$ cat src/rtl/reaction_pkg.sv
// Shared types for the reaction timer: FSM states, result codes, LFSR step.
package reaction_pkg;

  typedef enum logic [1:0] {
    S_IDLE,
    S_ARM,
    S_GO,
    S_DONE
  } state_t;

  typedef enum logic [1:0] {
    RC_NONE    = 2'd0,
    RC_VALID   = 2'd1,
    RC_DQ      = 2'd2,
    RC_TIMEOUT = 2'd3
  } rcode_t;

  // Galois form of x^16 + x^14 + x^13 + x^11 + 1, right-shifting
  localparam logic [15:0] LFSR_TAPS = 16'hB400;

  function automatic logic [15:0] lfsr_step(input logic [15:0] s);
    return {1'b0, s[15:1]} ^ (s[0] ? LFSR_TAPS : 16'h0000);
  endfunction

endpackage

$ cat src/rtl/reaction_tick_gen.sv
// Millisecond prescaler: one-cycle tick every DIV clocks, restartable via clr.
module reaction_tick_gen #(
  parameter int DIV = 50000
) (
  input  logic clk,
  input  logic reset,
  input  logic clr,
  output logic tick
);

  localparam int CW = (DIV > 1) ? $clog2(DIV) : 1;

  logic [CW-1:0] cnt;

  assign tick = (cnt == CW'(DIV - 1));

  always_ff @(posedge clk) begin
    if (reset || clr) begin
      cnt <= '0;
    end else if (tick) begin
      cnt <= '0;
    end else begin
      cnt <= cnt + 1'b1;
    end
  end

endmodule

$ cat src/rtl/reaction_multi_timer.sv
// Multi-player reaction-time core: random hold-off, GO lamp, per-player ms capture.
// Define REACTION_BEST_TIME_EN to keep a session best winner time in best_time.
module reaction_multi_timer
  import reaction_pkg::*;
#(
  parameter int          CLK_HZ       = 50_000_000,
  parameter int          PLAYERS      = 2,
  parameter int          TIME_W       = 14,
  parameter int          DELAY_MIN_MS = 1000,
  parameter int          DELAY_MASK   = 'h7FF,
  parameter int          TIMEOUT_MS   = 9999,
  parameter logic [15:0] LFSR_SEED    = 16'hACE1,
  localparam int         WIN_W        = (PLAYERS > 1) ? $clog2(PLAYERS) : 1
) (
  input  logic                        clk,
  input  logic                        reset,
  input  logic                        start,
  input  logic [PLAYERS-1:0]          btn,
  output logic                        go,
  output logic                        busy,
  output logic [TIME_W-1:0]           ms_count,
  output logic [2*PLAYERS-1:0]        result_code,
  output logic [TIME_W*PLAYERS-1:0]   result_time,
  output logic                        done,
  output logic [WIN_W-1:0]            winner,
  output logic                        winner_valid,
  output logic [TIME_W-1:0]           best_time
);

  localparam int HOLD_W = $clog2(DELAY_MIN_MS + DELAY_MASK + 2) + 1;

  state_t              state_q;
  state_t              state_d;
  logic [15:0]         lfsr;
  logic [HOLD_W-1:0]   hold;
  logic [TIME_W-1:0]   ms_q;
  logic [PLAYERS-1:0]  btn_prev;
  logic [PLAYERS-1:0]  rise;
  logic                tick;
  logic                round_start;
  logic                arm_last;
  logic                to_hit;
  logic                all_res;
  logic                enter_done;
  logic                done_q;
  logic                wv_q;
  logic                wv_d;
  logic [WIN_W-1:0]    win_q;
  logic [WIN_W-1:0]    win_d;
  logic [TIME_W-1:0]   best_t;

  assign round_start = start &&
                       (state_q == S_IDLE || state_q == S_DONE);
  assign arm_last    = (state_q == S_ARM) && tick &&
                       (hold == HOLD_W'(1));
  assign to_hit      = (state_q == S_GO) && tick &&
                       (ms_q == TIME_W'(TIMEOUT_MS - 1));
  assign rise        = btn & ~btn_prev;
  assign enter_done  = (state_d == S_DONE) && (state_q != S_DONE);

  reaction_tick_gen #(
    .DIV (CLK_HZ / 1000)
  ) u_tick (
    .clk   (clk),
    .reset (reset),
    .clr   (round_start),
    .tick  (tick)
  );

  always_comb begin
    all_res = 1'b1;
    for (int i = 0; i < PLAYERS; i++) begin
      if (result_code[2*i +: 2] == RC_NONE) all_res = 1'b0;
    end
  end

  // Fastest VALID player; strict compare keeps the lowest index on ties
  always_comb begin
    win_d  = '0;
    wv_d   = 1'b0;
    best_t = '1;
    for (int i = 0; i < PLAYERS; i++) begin
      if (result_code[2*i +: 2] == RC_VALID &&
          (!wv_d || result_time[i*TIME_W +: TIME_W] < best_t)) begin
        wv_d   = 1'b1;
        best_t = result_time[i*TIME_W +: TIME_W];
        win_d  = WIN_W'(i);
      end
    end
  end

  always_comb begin
    state_d = state_q;
    unique case (state_q)
      S_IDLE: if (round_start) state_d = S_ARM;
      S_ARM: begin
        if (all_res)       state_d = S_DONE;
        else if (arm_last) state_d = S_GO;
      end
      S_GO:   if (all_res) state_d = S_DONE;
      S_DONE: if (round_start) state_d = S_ARM;
      default: state_d = S_IDLE;
    endcase
  end

  always_ff @(posedge clk) begin
    if (reset) begin
      state_q  <= S_IDLE;
      lfsr     <= LFSR_SEED;
      btn_prev <= '1;
      hold     <= '0;
      ms_q     <= '0;
      done_q   <= 1'b0;
      wv_q     <= 1'b0;
      win_q    <= '0;
    end else begin
      state_q  <= state_d;
      lfsr     <= lfsr_step(lfsr);
      btn_prev <= btn;
      done_q   <= enter_done;
      if (round_start) begin
        hold <= HOLD_W'(DELAY_MIN_MS) +
                HOLD_W'(lfsr & DELAY_MASK[15:0]);
      end else if (state_q == S_ARM && tick) begin
        hold <= hold - 1'b1;
      end
      if (round_start || arm_last) begin
        ms_q <= '0;
      end else if (state_q == S_GO && tick &&
                   ms_q != TIME_W'(TIMEOUT_MS)) begin
        ms_q <= ms_q + 1'b1;
      end
      if (round_start) begin
        wv_q  <= 1'b0;
        win_q <= '0;
      end else if (enter_done) begin
        wv_q  <= wv_d;
        win_q <= win_d;
      end
    end
  end

  for (genvar g = 0; g < PLAYERS; g++) begin : g_player
    rcode_t            code;
    logic [TIME_W-1:0] tm;

    always_ff @(posedge clk) begin
      if (reset || round_start) begin
        code <= RC_NONE;
        tm   <= '0;
      end else if (state_q == S_ARM && rise[g]) begin
        code <= RC_DQ;
      end else if (state_q == S_GO && code == RC_NONE) begin
        if (rise[g]) begin
          code <= RC_VALID;
          tm   <= ms_q;
        end else if (to_hit) begin
          code <= RC_TIMEOUT;
        end
      end
    end

    assign result_code[2*g +: 2]           = code;
    assign result_time[g*TIME_W +: TIME_W] = tm;
  end

`ifdef REACTION_BEST_TIME_EN
  logic [TIME_W-1:0] best_q;
  logic [TIME_W-1:0] win_time;

  assign win_time = result_time[win_q*TIME_W +: TIME_W];

  always_ff @(posedge clk) begin
    if (reset) begin
      best_q <= '1;
    end else if (done_q && wv_q && win_time < best_q) begin
      best_q <= win_time;
    end
  end

  assign best_time = best_q;
`else
  assign best_time = '1;
`endif

  assign go           = (state_q == S_GO);
  assign busy         = (state_q == S_ARM) || (state_q == S_GO);
  assign ms_count     = ms_q;
  assign done         = done_q;
  assign winner       = win_q;
  assign winner_valid = wv_q;

endmodule

$ cat config.mk
export PLATFORM = asap7
export DESIGN_NAME = reaction_multi_timer
export DESIGN_NICKNAME = d
export VERILOG_FILES = /design/src/rtl/reaction_pkg.sv /design/src/rtl/reaction_tick_gen.sv /design/src/rtl/reaction_multi_timer.sv
export SDC_FILE = /design/constraint.sdc
export NUM_CORES = 1
export LEC_CHECK = 0
export BUFFER_PORTS_ARGS = -buffer_cell BUFx4_ASAP7_75t_R
export CAP_MARGIN = 20
export CORE_MARGIN = 0.5
export CORE_UTILIZATION = 53
export CORNER = BC
export CTS_CLUSTER_DIAMETER = 40
export CTS_CLUSTER_SIZE = 12
export DETAILED_ROUTE_END_ITERATION = 10
export PLACE_DENSITY = 0.9
export SLEW_MARGIN = 20
export SYNTH_ARGS = -nofsm -noshare
export SYNTH_HDL_FRONTEND = slang
export SYNTH_HIERARCHICAL = 1
export SYNTH_MINIMUM_KEEP_SIZE = 0
export SYNTH_SLANG_ARGS = --single-unit
$ cat constraint.sdc
# times in ps, capacitances in fF
create_clock -name clk -period 310 [get_ports clk]
set_clock_uncertainty 10 [all_clocks]
set_input_delay 77.5 -clock clk [delete_from_list [all_inputs] [get_ports clk]]
set_output_delay 77.5 -clock clk [all_outputs]
set_load 1 [all_outputs]
* After elaboration in Yosys (flattened, before gate mapping)
Cells that the tools add are included. W data, S select, Z words.
Word-level totals: latch bits 0, bits in registers 98, bits of input ports 5, logic and storage cells 97, ROM bits 0, memories 0, memory bits (writable) 0
Operators by class: multiply operators 0, bitwise logic cells 5, divide/modulo/power cells 0, $add $sub $neg 4, reduce and logical (&&, ||, !) cells 40, eq/ne operators 11, shifts and indexed selects 0, order comparisons 1, mux-type cells 21
Operators by type and width (number):
- $mux W13 | 2
- $mux W2 | 11
- $add A16 B1 Y16 const B | 1
- $eq A16 B16 Y1 const B | 1
- $mux W16 | 1
- $xor A15 B16 Y16 | 1
- $add A14 B1 Y14 const B | 1
- $eq A14 B14 Y1 const B | 1
- $lt A14 B14 Y1 | 1
- $mux W14 | 1
- $ne A14 B14 Y1 const B | 1
- $eq A13 B1 Y1 const B | 1
- $sub A13 B1 Y13 const B | 1
- $add A10 B11 Y12 const A | 1
- $logic_and A1 B1 Y1 | 12
- $reduce_or A2 Y1 | 6
- $reduce_bool A2 Y1 | 5
- $reduce_and A2 Y1 | 4
- $eq A2 B1 Y1 const B | 3
- $eq A2 B2 Y1 const B | 3
- $logic_not A2 Y1 | 3
- $pmux W2 S3 | 1
- $reduce_and A3 Y1 | 2
- $reduce_bool A3 Y1 | 2
- 7 further kinds | 16

* Depth between registers and ports, before layout
Gate-level depths: netlist (run 1).
depth in word-level cells 8, mapped depth 10

* Cells and area by module
Netlist (run 1), hierarchy kept.
By module, submodules not included:
- reaction_multi_timer | cells an instance 487, instances 1, sequential area each 23.911 um^2, area an instance 60.755 um^2
- reaction_tick_gen | cells an instance 76, instances 1, sequential area each 4.666 um^2, area an instance 10.600 um^2

* Worst setup path after synthesis (run 1)
No wires, ideal clock.
path type reg2reg, start register u_tick.cnt[0], end register ms_q[13], in the netlist ms_count[13], buffers on the path 0, cell stages (with the launch flop) 11, arrival 295.1 ps, setup time 15.0 ps, setup slack -10.0 ps, data required time 285.0 ps, path through DFFHQNx1 > OR3x1 > OR5x1 > NOR3x1 > INVx1 > OR5x1 > OR5x1 > OR4x2 > NOR2x1 > AND3x1 > OR2x2
Between the ends: cells in the longest elaborated chain, start to end 5
Ends and longest elaborated chain:
- from (decl) | RTL line reaction_tick_gen.sv:13 | logic [CW-1:0] cnt;
- from (signal assigned) | RTL line reaction_tick_gen.sv:23 | cnt <= cnt + 1'b1;
- $eq A16 B16 Y1 (*) | RTL line reaction_tick_gen.sv:15 | assign tick = (cnt == CW'(DIV - 1));
- named net tick | RTL line reaction_multi_timer.sv:39 | logic tick;
- $logic_and A1 B1 Y1 (2 in series) | RTL line reaction_multi_timer.sv:54 | assign arm_last = (state_q == S_ARM) && tick &&
- $logic_or A1 B1 Y1 | RTL line reaction_multi_timer.sv:127 | if (round_start || arm_last) begin
- $reduce_or A2 Y1 (no line)
- to (signal assigned) | RTL line reaction_multi_timer.sv:131 | ms_q <= ms_q + 1'b1;
- to (decl) | RTL line reaction_multi_timer.sv:36 | logic [TIME_W-1:0] ms_q;
The timed path passes the listed nets; every way through them passes the cells marked *. A chain may end at the register's enable or synchronous reset.

* Worst setup path after layout (run 1)
start register u_tick.cnt[2], end register ms_q[11], in the netlist ms_count[11]
The elaborated chain is that of the path after synthesis.

==> flow_summary.toml, run 1 <==
[run_status]
status = "complete, no violations"

[clocking]
clk_pin_slew_ps = 20
cts_setup_buffers = 0
cts_buffer_depth = 2
postCtsHoldBufs = 0
ctsHtreeMaxLevel = 3
cts_root_buf = "BUFx4"
cts.sinks = 98
cts_tree = "built"
ctsResizeCount = 0
cts_buffers = 9
clkLatencyLatePin_ps = 49

[floorplan]
start_util_pct = 54.45
core_um2 = 131.0
die_h_um = 12.60
fp-row-count = 42
die_x_um = 12.60
die_area_um2 = 158.8
ios = 70

[grt]
grt.overflow.total = 0
grt_first_pass_wirelength_mm = 2.063
grt_use_total_pct = 9.767
grt_pass1_vias = 4702
grt_max_degree = 30

[synth]
ys_ff_latch = 98
synthCells = 563
synthArstFlopShare_pct = 0
synth_area_um2 = 71.36
synth-compound-area-share_pct = 19.06
ys.flop_type = "DFFHQNx1"
synth_comb_area_leader = "simple AND/OR/NAND/NOR gates"
yosysSeqAreaShare_pct = 40.05
yosys.area_share.simple_pct = 27.07
synth.distinct_cells = 38
synthAdderAreaFrac_pct = 0.1839
synthXorXnorAreaFrac_pct = 4.720
synth_warnings = 33
avgSynthCellArea_um2 = 0.1267

[detailed_routing]
drc_errors = 0
m2Wirelength_um = 471
dr.first_iter.drc_count = 103
wl_mm = 1.238
wire_per_inst_um = 1.754
ant_nets = 0
dr_wl_m4_um = 93
vias = 4977
wl_m3_um = 633
dr.pass1.iters = 4
routed_via_density = 7.050

[power]
powerDensity_mw_per_mm2 = 11290
power_switching_mw = 0.2088
power_leakage_nw = 55.92
sw_frac_of_total_pct = 22.97
vdd_drop_max_v = 0.004634
p_total_mw = 0.9093
intPower_mw = 0.7004
p_comb_share_pct = 8.1
clkPwrFrac_pct = 37.1
seqPwrFrac_pct = 54.7

[timing]
hold_viol = 0
drv_slew = 0
whs_ps = 20.97
worstMarginPinSlew_ps = 71.02
rsz0062_at_grt = "no"
fin_crit_sh_pct = 97.32
setup_viol = 0
fmax_mhz = 3315
slew_headroom_pct = 77.81
period_minus_slack_ps = 301.7

[layout]
design_area_um2 = 80.51
antennaDiodeCount = 0
drive_above_1_share_pct = 34.73
final_util_pct = 61.44
area_delta_synth_final_pct = 12.83
final_nets = 622

[setup_path]
reg2reg_to = "ms_count[11]$_SDFFE_PP0P_"
end_kind = "flip-flop"
cp-startpoint = "u_tick/cnt[2]$_SDFF_PP0_"
worstPathRequired_ps = 340
crit_path_end = "ms_count[11]$_SDFFE_PP0P_"
worstSetupPathType = "reg2reg"
rrSetupSlack_ps = 8
r2r-start = "u_tick/cnt[2]$_SDFF_PP0_"
arrival_ps = 332
cp_max_fo = 4
reg2regPathDepth = 10
start_kind = "flip-flop"

[worst_hold_path]
hp-class = "reg2reg"

[place]
port_buffers = 55
dpl.hpwl_um = 936
gp_congestion = 0.5397
placed_cell_area_um2 = 78.28

[flow_run]
drv_cap = 0
kinds of logic after synthesis:
kind of cell | count (synthesis)
AOI/OAI and AO/OA | 120
other | 1
adders and majority gates | 1
xor gates and xnor gates | 21
and+or+nand+nor | 210
buffers and inverters | 112
DFF | 98
worst min-delay path by stage:
stage	depth (start not counted)	to	slack [ps]	startpoint
final	1	lfsr[11]$_SDFF_PP1_	21	lfsr[12]$_SDFF_PP0_
after global routing	1	lfsr[11]$_SDFF_PP1_	22	lfsr[12]$_SDFF_PP0_
after CTS	1	lfsr[11]$_SDFF_PP1_	21	lfsr[12]$_SDFF_PP0_
after detailed placement	1	lfsr[11]$_SDFF_PP1_	21	lfsr[12]$_SDFF_PP0_
after global placement	1	lfsr[11]$_SDFF_PP1_	21	lfsr[12]$_SDFF_PP0_
after floorplan	1	lfsr[11]$_SDFF_PP1_	20	lfsr[12]$_SDFF_PP0_
placed cells by master (no fill, tap or decap), types with 18 or more instances in the layout:
cell,netlist,layout
OA211x2,43,43
BUFx4,0,64
AND3x1,37,37
AND2x2,19,19
OA21x2,20,20
BUFx3,5,18
AO21x1,20,20
INVx1,68,68
OR3x1,20,20
NOR2x1,18,18
NAND2x1,65,65
DFFHQNx1,98,98
cell usage after synthesis (2+ instances only):
cell | instances | area share, %
AO22x1 | 6 | 1.1
AND4x1 | 10 | 1.4
XNOR2x2 | 14 | 3.1
DFFHQNx1 | 98 | 40
XOR2x2 | 7 | 1.6
OR4x1 | 9 | 1.3
OAI21x1 | 14 | 2.3
OA21x2 | 20 | 2.9
BUFx3 | 5 | 0.61
OA211x2 | 43 | 7.0
AND2x2 | 19 | 2.3
OR5x1 | 6 | 0.98
BUFx2 | 37 | 3.8
AND5x1 | 5 | 0.82
OR4x2 | 2 | 0.33
AO21x1 | 20 | 2.5
AOI21x1 | 7 | 1.1
INVx1 | 68 | 4.2
OA222x2 | 2 | 0.49
OR2x2 | 14 | 1.7
AND3x1 | 37 | 4.5
NOR2x1 | 18 | 2.2
NOR3x1 | 2 | 0.45
AOI22x1 | 2 | 0.41
OR3x1 | 20 | 2.5
NAND2x1 | 65 | 8.0
AO221x1 | 2 | 0.41
critical path, stage by stage (launching register included):
cell      delay, ps
DFFHQNx1         41
OR3x1            28
OR5x1            38
NOR3x1           13
INVx1            11
OR5x1            36
OR5x1            37
BUFx3            17
OR3x4            34
NAND2x1           9
AND3x1           19
metrics by stage:
step | TNS (ps) | setup WS, ps | cells
floorplan | -7.654 | -5.430 | 576
global placement | 0 | 11.79 | 690
global route | 0 | 2.862 | 706
detailed placement | 0 | 8.172 | 690
finish | 0 | 8.296 | 706
CTS | 0 | 9.995 | 706
power by group through the flow:
stage	clock network, mW	logic, mW	registers [mW]
3_5_place_dp	0	0.0733	0.517
2_1_floorplan	0	0.0678	0.516
4_1_cts	0.339	0.0736	0.498
6_report	0.337	0.0741	0.498
3_3_place_gp	0	0.0720	0.516
5_1_grt	0.353	0.0774	0.498
layer usage:
layer / vias up / part of all wire (%) / global-route usage (%)
M1: 1996 / - / -
M2: 2647 / 38 / 21.61
M3: 279 / 51 / 19.92
M4: 55 / 7.5 / 2.509
M5: 0 / 3.2 / 3.509
M6: 0 / 0 / 0
M7: - / 0 / 0
final cells by class:
type                    count  area (um^2)
tie cells                  14       0.6124
well taps                  84        2.449
fillers                   600        50.53
clock buffers              15        2.129
multi-input cells         352        36.42
flip-flops and latches     98        28.58
clock inverters             1       0.1021
inverters                  69        3.033
repair buffers             73        7.188
registers in the layout (all words and copies together), names as in the netlist:
name,count
state_q,2
ms_count,14
g_player.tm,28
btn_prev,2
lfsr,16
done,1
g_player.code,4
hold,13
winner_valid,1
winner,1
u_tick/cnt,16
Power figures use the tool's default switching activity.
==> run 2, diff against run 1 <==
- BUFFER_PORTS_ARGS: -buffer_cell BUFx4_ASAP7_75t_R -> default
- CORE_UTILIZATION: 53 -> 57
- DONT_BUFFER_PORTS: default -> 1
==> flow_summary.toml, run 2 (synthesized netlist as in run 1, its figures left out) <==
[run_status]
status = "complete, no violations"

[place]
port_buffers = 0
dpl.hpwl_um = 910.8
placed_cell_area_um2 = 72.67
placed_cells = 633
place_ws_ps = 7.718
gp_congestion = 0.5448

[timing]
setup_viol = 0
hold_viol = 0
fin_crit_sh_pct = 97.36
rsz0062_at_grt = "no"
drv_slew = 0
fmax_mhz = 3313
fin_ws_ps = 8.182
worstMarginPinSlew_ps = 68.89
period_minus_slack_ps = 301.8
slew_headroom_pct = 78.47

[setup_path]
start_kind = "flip-flop"
worstSetupPathType = "reg2reg"
end_kind = "flip-flop"
arrival_ps = 332
cp_max_fo = 4
worstPathRequired_ps = 340

[power]
clkPwrFrac_pct = 32.0
intPower_mw = 0.6340
sw_frac_of_total_pct = 23.89
p_comb_share_pct = 8.2
seqPwrFrac_pct = 59.8
power_leakage_nw = 49.55
powerDensity_mw_per_mm2 = 11220
power_switching_mw = 0.1990
vdd_drop_max_v = 0.007554

[layout]
area_delta_synth_final_pct = 4.025
final_util_pct = 60.28
regMostFlops = "g_player.tm"
antennaDiodeCount = 0
stdcell_count = 647
design_area_um2 = 74.23
final_nets = 567
multiInputGateArea_um2 = 36.42
top_regs = "g_player.tm x28, lfsr x16, u_tick/cnt x16"
drive_above_1_share_pct = 28.14
seqCellArea_um2 = 28.58
mostFrequentLayoutCell = "DFFHQNx1"
largest_reg_flops = 28
mostFrequentLayoutCells = "98 x DFFHQNx1, 68 x INVx1, 65 x NAND2x1"
n_fill_cell = 570

[clocking]
cts_buffer_depth = 2
cts.sinks = 98
cts_root_buf = "BUFx4"
cts_tree = "built"
ctsHtreeMaxLevel = 3
cts_buffers = 9
clkLatencyLatePin_ps = 49
cts_setup_buffers = 0
postCtsHoldBufs = 0
ctsResizeCount = 0
clk_pin_slew_ps = 21

[grt]
grt_pass1_vias = 4303
grt_use_total_pct = 10.00
grt_max_degree = 37
grt_first_pass_wirelength_mm = 1.952
grt.overflow.total = 0

[detailed_routing]
wire_per_inst_um = 1.864
drc_errors = 0
vias = 4842
ant_nets = 0
dr.pass1.iters = 4
routed_via_density = 7.484
wl_mm = 1.206
dr.first_iter.drc_count = 132

[floorplan]
core_um2 = 123.1
fp-row-count = 41
die_h_um = 12.19
ios = 70
die_x_um = 12.19
start_util_pct = 57.94
die_area_um2 = 148.5

[flow_run]
drv_cap = 0

[worst_hold_path]
hp-class = "in2reg"
## run 2: power by group through the flow
stage	Clock (mW)	Sequential, mW	Combinational, mW
floorplan	0	0.516	0.0678
global route	0.279	0.499	0.0713
detailed placement	0	0.517	0.0678
finish	0.267	0.498	0.0682
CTS	0.268	0.498	0.0679
global placement	0	0.516	0.0665
## run 2: layer usage
layer / GRT usage (%) / vias to the layer above / routed length (um)
M1: - / 1884 / -
M2: 21.97 / 2565 / 425
M3: 20.48 / 339 / 603
M4: 2.838 / 54 / 129
M5: 3.592 / 0 / 47
M6: 0 / 0 / 0
M7: 0 / - / 0
## run 2: metrics by stage
step	power (mW)	setup TNS, ps	hold WS [ps]
2_1_floorplan	0.5836	-7.654	20.38
3_3_place_gp	0.5829	0	20.87
3_5_place_dp	0.5845	0	22.42
4_1_cts	0.8339	0	12.61
5_1_grt	0.8491	0	10.42
6_report	0.8330	0	12.51
## run 2: worst max-delay path: stages (launching register included)
cell and delay, ps:
DFFHQNx1 40, OR3x1 28, OR5x1 38, NOR3x1 13, INVx1 11, OR5x1 37
OR5x1 37, BUFx3 18, OR3x4 34, NAND2x1 9, AND3x1 19
## run 2: final timing paths
| check | start | depth (start not counted) | to | slack [ps] |
|---|---|---|---|---|
| worst max-delay path | u_tick/cnt[0]$_SDFF_PP0_ | 10 | ms_count[11]$_SDFFE_PP0P_ | 8 |
| worst min-delay path | reset | 1 | lfsr[14]$_SDFF_PP0_ | 13 |
| worst max register to register | u_tick/cnt[0]$_SDFF_PP0_ | 10 | ms_count[11]$_SDFFE_PP0P_ | 8 |
| worst min register to register | lfsr[12]$_SDFF_PP0_ | 1 | lfsr[11]$_SDFF_PP1_ | 22 |
## run 2: final cells by class
class | count | share of cell area [%]
Timing Repair Buffer | 18 | 2.200
Clock inverter | 1 | 0.1375
Clock buffer | 13 | 1.964
Inverter | 69 | 4.086
Sequential cell | 98 | 38.50
Tie cell | 14 | 0.8250
Tap cell | 82 | 3.221
Multi-Input combinational cell | 352 | 49.07
==> run 3, diff against run 2 <==
- REMOVE_ABC_BUFFERS: default -> 1
==> flow_summary.toml, run 3 (synthesized netlist as in run 1, its figures left out) <==
[timing]
fin_crit_sh_pct = 96.25
drv_slew = 0
fmax_mhz = 3351
period_minus_slack_ps = 298.4
setup_viol = 0
slew_headroom_pct = 77.83
hold_viol = 0
worstMarginPinSlew_ps = 70.94
rsz0062_at_grt = "no"
setup_tns_ps = 0
whs_ps = 10.31
fin_ws_ps = 11.62

[setup_path]
start_kind = "flip-flop"
worstSetupPathType = "reg2reg"
arrival_ps = 330
reg2regPathDepth = 10
end_kind = "flip-flop"
worstPathRequired_ps = 341
cp_max_fo = 4

[floorplan]
fp-row-count = 41
start_util_pct = 57.94
die_area_um2 = 148.5
die_x_um = 12.19
core_um2 = 123.1
ios = 70
die_h_um = 12.19

[place]
place_ws_ps = 10.02
port_buffers = 0
dpl.hpwl_um = 904.6
gp_congestion = 0.5324

[layout]
n_fill_cell = 611
final_nets = 567
mostFrequentLayoutCells = "98 x DFFHQNx1, 68 x INVx1, 65 x NAND2x1"
drive_above_1_share_pct = 28.40
area_delta_synth_final_pct = 4.372
largest_reg_flops = 28
regMostFlops = "g_player.tm"
top_regs = "g_player.tm x28, lfsr x16, u_tick/cnt x16"
antennaDiodeCount = 0
mostFrequentLayoutCell = "DFFHQNx1"

[clocking]
clk_pin_slew_ps = 21
cts_tree = "built"
cts_buffers = 9
postCtsHoldBufs = 0
cts.sinks = 98
ctsResizeCount = 0
cts_buffer_depth = 2
clkLatencyLatePin_ps = 49
ctsHtreeMaxLevel = 3
cts_setup_buffers = 0
cts_root_buf = "BUFx4"

[detailed_routing]
dr_wl_m4_um = 129
wire_per_inst_um = 1.855
wl_m3_um = 615
routed_via_density = 7.271
dr.first_iter.drc_count = 144
vias = 4719
wl_mm = 1.204
m2Wirelength_um = 421
drc_errors = 0
dr.pass1.iters = 4
ant_nets = 0

[worst_hold_path]
hp-class = "in2reg"
min_path_cells = 1

[flow_run]
drv_cap = 0

[grt]
grt_pass1_vias = 4378
grt_max_degree = 29
grt_first_pass_wirelength_mm = 1.978
grt.overflow.total = 0
grt_use_total_pct = 10.19

[power]
power_leakage_nw = 49.79
vdd_drop_max_v = 0.005994
powerDensity_mw_per_mm2 = 11490

[run_status]
status = "complete, no violations"
-- run 3: cell types whose count changed in the layout (fill, tap and decap cells not counted), sizes merged --
cell  delta
BUF      +3
INV      -1
-- run 3: report_power, final --
group	total (mW)	internal (mW)	switching, mW	leakage [nW]
sequential	0.498	0.486	0.0118	15.8
clock	0.290	0.134	0.156	1.39
combinational	0.0684	0.0344	0.0339	32.6
-- run 3: area by class of cell --
cell class	instances	area (um^2)	share of cell area (%)
Tie cell	14	0.6124	0.8222
Inverter	69	3.033	4.072
Sequential cell	98	28.58	38.37
Tap cell	82	2.391	3.211
Multi-Input combinational cell	352	36.42	48.90
Timing Repair Buffer	18	1.633	2.193
Clock buffer	16	1.808	2.428
-- run 3: layer usage --
| layer | track usage (%) | vias to the layer above | part of all wire (%) |
|---|---|---|---|
| M7 | 0 | - | 0 |
| M6 | 0 | 0 | 0 |
| M5 | 3.256 | 0 | 3.1 |
| M4 | 3.722 | 48 | 11 |
| M3 | 21.60 | 276 | 51 |
| M2 | 21.10 | 2509 | 35 |
| M1 | - | 1886 | - |
-- run 3: through the flow --
step	utilization (%)	std cells	cell area, um^2	power, mW
6_report	60.48	649	74.47	0.8558
5_1_grt	60.48	649	74.47	0.8744
4_1_cts	60.48	649	74.47	0.8569
3_5_place_dp	59.01	633	72.67	0.5845
3_3_place_gp	59.01	633	72.67	0.5831
2_1_floorplan	-	533	68.64	0.5744
-- run 3: worst max-delay path: stages, from the launching register on --
cell and delay [ps]:
DFFHQNx1 40, OR3x1 24, OR5x1 41, NOR3x1 13
INVx1 11, OR5x1 36, OR5x1 36, OR4x2 38
NOR2x1 9, AND3x1 18, OR2x2 14
-- run 3: worst paths after layout --
kind                                          startpoint                   endpoint  slack [ps]
worst max-delay path            u_tick/cnt[1]$_SDFF_PP0_  ms_count[13]$_SDFFE_PP0P_          12
worst min-delay path                               reset         lfsr[8]$_SDFF_PP0_          10
worst max register to register  u_tick/cnt[1]$_SDFF_PP0_  ms_count[13]$_SDFFE_PP0P_          12
worst min register to register       lfsr[12]$_SDFF_PP0_        lfsr[11]$_SDFF_PP1_          21
